`src/rtl/mem_port_arb_pkg.sv`:
```
// Shared types for mem_port_arb: FSM states, transaction owner ids and the
// width of the fetch-starvation counter.
package mem_port_arb_pkg;

  typedef enum logic [1:0] {
    IDLE = 2'd0,
    REQ  = 2'd1,
    WAIT = 2'd2
  } state_e;

  typedef enum logic {
    OWN_FE = 1'b0,
    OWN_DA = 1'b1
  } owner_e;

  // Wide enough for FAIR_MAX up to 15.
  localparam int STARVE_W = 4;

endpackage

```
`src/rtl/mem_port_arb_pick.sv`:
```
// Winner select for the shared memory port: data has priority, but fetch is
// forced through after FAIR_MAX consecutive data wins while it was waiting.
module mem_port_arb_pick
  import mem_port_arb_pkg::*;
#(
  parameter int FAIR_MAX = 4
) (
  input  logic   clk,
  input  logic   rst,
  input  logic   arb_en,
  input  logic   fe_req,
  input  logic   da_req,
  output owner_e winner
);

  localparam logic [STARVE_W-1:0] FAIR_LIM = STARVE_W'(FAIR_MAX);

  logic [STARVE_W-1:0] starve_cnt_q, starve_cnt_d;

  always_comb begin
    winner = (fe_req && (!da_req || starve_cnt_q == FAIR_LIM)) ? OWN_FE : OWN_DA;
  end

  // NOTE: every variable gets a default first so no path leaves it unassigned (no latch).
  always_comb begin
    starve_cnt_d = starve_cnt_q;
    if (arb_en && (fe_req || da_req)) begin
      if (winner == OWN_FE)
        starve_cnt_d = '0;
      else if (fe_req && starve_cnt_q != FAIR_LIM)
        starve_cnt_d = starve_cnt_q + 1'b1;
    end
  end

  // NOTE: state registers use non-blocking assignments so all flops update together.
  always_ff @(posedge clk or posedge rst) begin
    if (rst) starve_cnt_q <= '0;
    else     starve_cnt_q <= starve_cnt_d;
  end

endmodule

```
`src/rtl/mem_port_arb.sv`:
```
// Serialises fetch and load/store requests onto one synchronous memory port.
// Optional WAIT-state timeout is built when MEM_PORT_ARB_TIMEOUT_EN is defined.
module mem_port_arb
  import mem_port_arb_pkg::*;
#(
  parameter int AW       = 32,
  parameter int DW       = 32,
  parameter int FAIR_MAX = 4,
  parameter int TIMEOUT  = 255
) (
  input  logic          clk,
  input  logic          rst,
  input  logic          fe_req,
  input  logic [AW-1:0] fe_addr,
  output logic          fe_gnt,
  output logic          fe_rvalid,
  output logic [DW-1:0] fe_rdata,
  output logic          fe_err,
  input  logic            da_req,
  input  logic            da_we,
  input  logic [AW-1:0]   da_addr,
  input  logic [DW-1:0]   da_wdata,
  input  logic [DW/8-1:0] da_be,
  output logic            da_gnt,
  output logic            da_rvalid,
  output logic [DW-1:0]   da_rdata,
  output logic            da_err,
  output logic            mem_req,
  output logic            mem_we,
  output logic [AW-1:0]   mem_addr,
  output logic [DW-1:0]   mem_wdata,
  output logic [DW/8-1:0] mem_be,
  input  logic            mem_gnt,
  input  logic            mem_rvalid,
  input  logic [DW-1:0]   mem_rdata,
  output logic            busy
);

  state_e            state_q;
  owner_e            owner_q, winner;
  logic              mem_req_q, mem_we_q;
  logic [AW-1:0]     mem_addr_q;
  logic [DW-1:0]     mem_wdata_q;
  logic [DW/8-1:0]   mem_be_q;
  logic              fe_rvalid_q, da_rvalid_q;
  logic [DW-1:0]     fe_rdata_q, da_rdata_q;
  logic              resp_fire;
  logic [DW-1:0]     resp_data;
`ifdef MEM_PORT_ARB_TIMEOUT_EN
  localparam logic [7:0] WAIT_LAST = 8'(TIMEOUT - 1);
  logic              resp_err;
  logic              fe_err_q, da_err_q;
  logic [7:0]        wait_cnt_q;
`endif

  mem_port_arb_pick #(.FAIR_MAX(FAIR_MAX)) u_pick (
    .clk    (clk),
    .rst    (rst),
    .arb_en (state_q == IDLE),
    .fe_req (fe_req),
    .da_req (da_req),
    .winner (winner)
  );

  // A response is either real read data or, with the timeout built, an error.
  always_comb begin
    resp_fire = 1'b0;
    resp_data = mem_rdata;
`ifdef MEM_PORT_ARB_TIMEOUT_EN
    resp_err  = 1'b0;
`endif
    if (state_q == WAIT) begin
      if (mem_rvalid) begin
        resp_fire = 1'b1;
      end
`ifdef MEM_PORT_ARB_TIMEOUT_EN
      else if (wait_cnt_q == WAIT_LAST) begin
        resp_fire = 1'b1;
        resp_err  = 1'b1;
        resp_data = '0;
      end
`endif
    end
  end

  always_ff @(posedge clk or posedge rst) begin
    if (rst) begin
      state_q     <= IDLE;
      owner_q     <= OWN_FE;
      mem_req_q   <= 1'b0;
      mem_we_q    <= 1'b0;
      mem_addr_q  <= '0;
      mem_wdata_q <= '0;
      mem_be_q    <= '0;
      fe_rvalid_q <= 1'b0;
      da_rvalid_q <= 1'b0;
      fe_rdata_q  <= '0;
      da_rdata_q  <= '0;
`ifdef MEM_PORT_ARB_TIMEOUT_EN
      fe_err_q    <= 1'b0;
      da_err_q    <= 1'b0;
      wait_cnt_q  <= '0;
`endif
    end else begin
      fe_rvalid_q <= 1'b0;
      da_rvalid_q <= 1'b0;
      case (state_q)
        IDLE: if (fe_req || da_req) begin
          owner_q   <= winner;
          mem_req_q <= 1'b1;
          state_q   <= REQ;
          if (winner == OWN_DA) begin
            mem_we_q    <= da_we;
            mem_addr_q  <= da_addr;
            mem_wdata_q <= da_wdata;
            mem_be_q    <= da_be;
          end else begin
            // Fetches are full-word reads.
            mem_we_q    <= 1'b0;
            mem_addr_q  <= fe_addr;
            mem_wdata_q <= '0;
            mem_be_q    <= '1;
          end
        end
        REQ: if (mem_gnt) begin
          mem_req_q <= 1'b0;
          if (mem_we_q) begin
            state_q <= IDLE;
          end else begin
            state_q <= WAIT;
`ifdef MEM_PORT_ARB_TIMEOUT_EN
            wait_cnt_q <= '0;
`endif
          end
        end
        WAIT: if (resp_fire) begin
          state_q <= IDLE;
          if (owner_q == OWN_FE) begin
            fe_rvalid_q <= 1'b1;
            fe_rdata_q  <= resp_data;
`ifdef MEM_PORT_ARB_TIMEOUT_EN
            fe_err_q    <= resp_err;
`endif
          end else begin
            da_rvalid_q <= 1'b1;
            da_rdata_q  <= resp_data;
`ifdef MEM_PORT_ARB_TIMEOUT_EN
            da_err_q    <= resp_err;
`endif
          end
        end
`ifdef MEM_PORT_ARB_TIMEOUT_EN
        else begin
          wait_cnt_q <= wait_cnt_q + 8'd1;
        end
`endif
        default: state_q <= IDLE;
      endcase
    end
  end

  assign fe_gnt    = mem_gnt && (state_q == REQ) && (owner_q == OWN_FE);
  assign da_gnt    = mem_gnt && (state_q == REQ) && (owner_q == OWN_DA);
  assign fe_rvalid = fe_rvalid_q;
  assign da_rvalid = da_rvalid_q;
  assign fe_rdata  = fe_rdata_q;
  assign da_rdata  = da_rdata_q;
`ifdef MEM_PORT_ARB_TIMEOUT_EN
  assign fe_err    = fe_err_q;
  assign da_err    = da_err_q;
`else
  assign fe_err    = 1'b0;
  assign da_err    = 1'b0;
`endif
  assign mem_req   = mem_req_q;
  assign mem_we    = mem_we_q;
  assign mem_addr  = mem_addr_q;
  assign mem_wdata = mem_wdata_q;
  assign mem_be    = mem_be_q;
  assign busy      = (state_q != IDLE);

endmodule

```
`config.mk`:
```
export PLATFORM = ihp-sg13g2
export DESIGN_NAME = mem_port_arb
export DESIGN_NICKNAME = d
export VERILOG_FILES = /design/src/rtl/mem_port_arb_pkg.sv /design/src/rtl/mem_port_arb_pick.sv /design/src/rtl/mem_port_arb.sv
export SDC_FILE = /design/constraint.sdc
export NUM_CORES = 1
export LEC_CHECK = 0
export BUFFER_PORTS_ARGS = -buffer_cell sg13g2_buf_2
export CAP_MARGIN = 20
export CORE_MARGIN = 35
export CORE_UTILIZATION = 53
export DETAILED_ROUTE_END_ITERATION = 8
export MAX_ROUTING_LAYER = Metal4
export PLACE_DENSITY = 0.95
export SYNTH_ARGS = -nofsm -noshare
export SYNTH_HDL_FRONTEND = slang
export SYNTH_HIERARCHICAL = 1
export SYNTH_SLANG_ARGS = --single-unit
```
`constraint.sdc`:
```
create_clock -name clk -period 6.3 [get_ports clk]
set_clock_uncertainty 0.15 [all_clocks]
set_input_delay 0.63 -clock clk [delete_from_list [all_inputs] [get_ports clk]]
set_output_delay 0.63 -clock clk [all_outputs]
set_load 0.01 [all_outputs]
```
; ---- Word-level counts from Yosys, hierarchy flattened
; Cells that the tools add are included.
[totals]
regBits = 143
input_bits = 139
output_inout_bits = 141
[op_classes]
addsub = 1
n_eq_ne = 7
muxes = 23
bitwise = 1
n_reduce_logical = 19
[ops]
columns = operator, n
row1 = $mux 32, 2
row2 = $mux 1, 12
row3 = $mux 4, 3
row4 = $reduce_and 3->1, 4
row5 = $mux 2, 4
row6 = $logic_and 1x1->1, 6
row7 = $ne 2x2->1 const B, 3
row8 = $pmux 2 s3, 1
row9 = $reduce_bool 2->1, 3
row10 = $add 4x1->4 const B, 1
row11 = $eq 4x3->1 const B, 1
row12 = $ne 4x3->1 const B, 1
row13 = $reduce_and 2->1, 2
row14 = $eq 2x1->1 const B, 1
row15 = $eq 2x2->1 const B, 1
row16 = $logic_not 2->1, 1
row17 = $logic_or 1x1->1, 2
row18 = $pmux 1 s2, 1
row19 = $logic_not 1->1, 1
row20 = $not 1->1, 1

; ---- Depth between registers and ports, before layout
[depth]
ltp_word = 5
depth_mapped = 8
mapped_depth_nobuf = 6

; ---- Cells and area by module
; The synthesis kept the hierarchy.
[by_module_without_submodules]
columns = module, instances, cells_per_inst, area_each_um2, seq_area_each_um2
row1 = mem_port_arb, 1, 388, 11129.5, 6809.4
row2 = mem_port_arb_pick, 1, 30, 420.9, 196.0

; ---- Least setup slack after synthesis
; Ideal clock, no wire load.
[synth_timing]
path_kind = in2out
start = input port mem_gnt
end = output port da_gnt
arrival_ps = 790
required_time_ps = 5520
slack_ps = 4730
cell_stages = 2
n_path_buf = 0
cell_sequence = nand2_1 nor2_1
[synth_via]
elab_chain_len = 2
[synth_lines]
columns = item, line_no
row1 = start: declaration, mem_port_arb.sv:33  ; input logic mem_gnt,
row2 = $logic_and 1x1->1 (2 in a row), mem_port_arb.sv:163  ; assign da_gnt = mem_gnt && (state_q == REQ) && (owner_q == OWN_DA);
row3 = end: declaration, mem_port_arb.sv:24  ; output logic da_gnt,
; No other way between the ends.

; ---- Worst setup path after layout
[layout_timing]
start = input port fe_req
end = register mem_addr_q[16], in the netlist mem_addr[16]
[layout_via]
elab_chain_len = 2
word_cells_on_any_way = 4
classes_between = 1 x mux / 3 x reduce/logical
[layout_lines]
columns = item, line_no
row1 = start: declaration, mem_port_arb.sv:13  ; input logic fe_req,
row2 = $logic_and 1x1->1 or $logic_or 1x1->1 (tied branches), "mem_port_arb_pick.sv:21, mem_port_arb.sv:108"
row3 = $mux 32 or $reduce_and 2->1 (tied branches), --
row4 = end signal: assignment, mem_port_arb.sv:114  ; mem_addr_q <= da_addr;
row5 = end signal: assignment, mem_port_arb.sv:120  ; mem_addr_q <= fe_addr;
row6 = end: declaration, mem_port_arb.sv:42  ; logic [AW-1:0] mem_addr_q;
; Parallel ways exist; a longest one is shown, timed or not.
; A chain may end at the register's enable or synchronous reset.

==> run_results.csv <==
group,metric,value,unit
outcome,status,"finished, violations left",
outcome,violations,"max-fanout violations",
logic_synthesis,yosysSeqAreaShare,60.7,%
die,die_height,218,µm
sta,period_needed,2180,ps
sta,hold_viol,0,
sta,fin_crit_sh,34.6,%
finish,syn_to_final_growth,31.9,%
grt,antenna_found_initial,0,
sta,slew_violations,0,
clock_tree,path_clk_slew,20,ps
setup_path,crit_top_cell,"buf_1",
setup_path,cp_data_arrival_time,2270,ps
power,leakage,0.522,µW
die,initial_core_util,54.6,%
die,fp.dieW,218,µm
grt,grt_pass1_vias,4986,
grt,grt_pass1_wl,44600,µm
routing,dr_wl_metal4,496,µm
logic_synthesis,synth_largest_area_cell,"dfrbpq_1",
logic_synthesis,yosys_warnings,4,
sta,grt_setup_unrepaired,"false",
routing,drtIter0Drc,195,
routing,drt_first_pass_iters,4,
setup_path,crit_fanout,8,
logic_synthesis,synth_top_flop_cell,"dfrbpq_1",
logic_synthesis,synth_commonest_cells,"mux2_1 (164), dfrbpq_1 (143), and2_1 (33)",
clock_tree,cts_hold_buf,0,
clock_tree,cts_resized,0,
setup_path,crit_required,6390,ps
logic_synthesis,ys_ff_latch,143,
clock_tree,clkLatencyLatePin,360,ps
setup_path,r2r_cells,11,
routing,via_per_inst,5.89,
sta,max_freq,459,MHz
logic_synthesis,synth_area,11600,µm²
finish,layout-drive-gt1-share,42.7,%
grt,gr-usage-metal2,22.0,%
power,worst_ir_drop_vdd,1940,µV
clock_tree,cts_buffer_depth,3,
routing,postRouteAntennaNets,0,
place,hpwl,25700,µm
setup_path,path_cells,"buf_2 > nor2_1 > nor2_2 > buf_1 > buf_1 > buf_1 > buf_1 > buf_1 > mux2_1",
grt,gr-total-overflow,0,
setup_path,path_class,"input port to flip-flop",
sta,drv_fanout,1,
sta,setup_viol,0,
run,maxCapViolations,0,
routing,wl_per_cell,40.8,µm
place,io_buffers,277,
logic_synthesis,synth.most_common_cell,"mux2_1",
place,globalplace.congestion,0.793,
routing,wl_metal3,14000,µm
setup_path,crit_path_end_kind,"flip-flop",
sta,tns,0,ps
finish,layout.nets,910,
power,powerDensity,271,nW/µm²
sta,tightest_slew,333,ps
routing,routed_wirelength,32000,µm
die,die_area,47400,µm²
logic_synthesis,synth_area_leaders,"dfrbpq_1 (61%), mux2_1 (26%), buf_16 (5.5%)",
hold_path,whs_path_depth,1,
logic_synthesis,syn_avg_cell_area,27.6,µm²
routing,drt-metal2-wl,17500,µm
clock_tree,numCtsBuffers,49,
grt,use_metal4,0.0901,%
die,n_tap_cell,0,
hold_path,hold_class,"flip-flop to flip-flop",
setup_path,startpoint_type,"input port",
logic_synthesis,ys_types,27,
setup_path,r2r_slack,4170,ps
routing,drcViolationCount,0,
logic_synthesis,synthDominantCellAreaShare,60.7,%
grt,grtUsagemetal3,13.6,%
setup_path,slowest_delay,240,ps
finish,n_antenna_cell,0,
power,total_power,4140,µW
sta,maxSlewHeadroom,86.7,%
setup_path,critPathSlowestCell,"buf_1",
routing,num_vias,4617,
die,io_pins,280,
die,rows,38,
grt,top_usage_layer,"Metal2",
logic_synthesis,syn_inst,418,
grt,grt_max_degree,17,
clock_tree,cts_setup_buffers,0,
clock_tree,clockRootBuffer,"buf_8",
clock_tree,clkSinkCount,143,
clock_tree,htreeDepth,5,
grt,grt_usage,12.0,%
clock_tree,cts_tree,"done",
die,coreArea,21200,µm²
finish,fillCellCount,821,
## final cells by class
type                            count  area, µm²  share of cell area (%)
Sequential cell                   143       7010                    46.0
Multi-Input combinational cell    242       3720                    24.4
Timing Repair Buffer              327       2880                    18.9
Clock buffer                       49       1500                    9.87
Clock inverter                     15       81.6                   0.536
Inverter                            6       32.7                   0.214
Tie cell                            2       14.5                  0.0952
## cells in the final DEF, fill, tap and decap left out, types with 5 or more instances in the layout
master	count
buf_2	277
mux2_1	164
dfrbpq_1	143
buf_1	50
and2_1	33
buf_8	33
inv_1	21
buf_16	16
o21ai_1	9
nand2b_1	8
nor2_1	5
nand2_1	5
## worst paths after layout
| check | startpoint | endpoint |
|---|---|---|
| setup reg to reg | u_pick/starve_cnt_q[1] | mem_wdata[10] |
| hold / removal | mem_req | mem_req |
| setup / recovery | fe_req | mem_addr[16] |
| min in group asynchronous | rst | state_q[1] |
| hold reg to reg | mem_req | mem_req |
| max in group asynchronous | rst | mem_wdata[24] |
## routing by layer
| layer | up-vias | share of wire [%] |
|---|---|---|
| Metal5 | - | 0 |
| Metal4 | 0 | 1.5 |
| Metal3 | 80 | 44 |
| Metal2 | 2240 | 55 |
| Metal1 | 2297 | - |
## logic make-up after synthesis
group | synth area share [%]
muxes | 26.1
DFF | 60.7
and+or+nand+nor | 5.17
buffers and inverters | 7.04
AOI/OAI and AO/OA | 0.974
other | 0.0628
## critical path: cells and delay by family
| kind | cells | cell delay (ps) |
|---|---|---|
| simple gates | 2 | 210 |
| mux | 1 | 210 |
| buf+inv | 6 | 1220 |
## power by group
part	switching [µW]	total, µW	internal [µW]
Combinational	480	1050	570
Clock	330	1090	759
Sequential	165	2000	1830
Total	975	4140	3160
## registers in the layout, indices dropped and copies added, names as in the netlist
register,cells
mem_be,4
fe_rvalid,1
mem_we,1
mem_req,1
mem_wdata,32
fe_rdata,32
mem_addr,32
state_q,2
owner_q,1
u_pick/starve_cnt_q,4
da_rvalid,1
da_rdata,32
## metrics by stage
stage / util (%) / hold WS (ps) / cells / setup WS, ps / area (µm²)
global route: 72.0 / 169 / 784 / 3980 / 15200
floorplan: - / 141 / 419 / 2940 / 11600
global placement: 64.5 / 153 / 720 / 3850 / 13700
detailed placement: 64.5 / 155 / 720 / 3760 / 13700
CTS: 72.0 / 162 / 784 / 4120 / 15200
finish: 72.0 / 163 / 784 / 4120 / 15200
(Power assumes the default switching activity.)
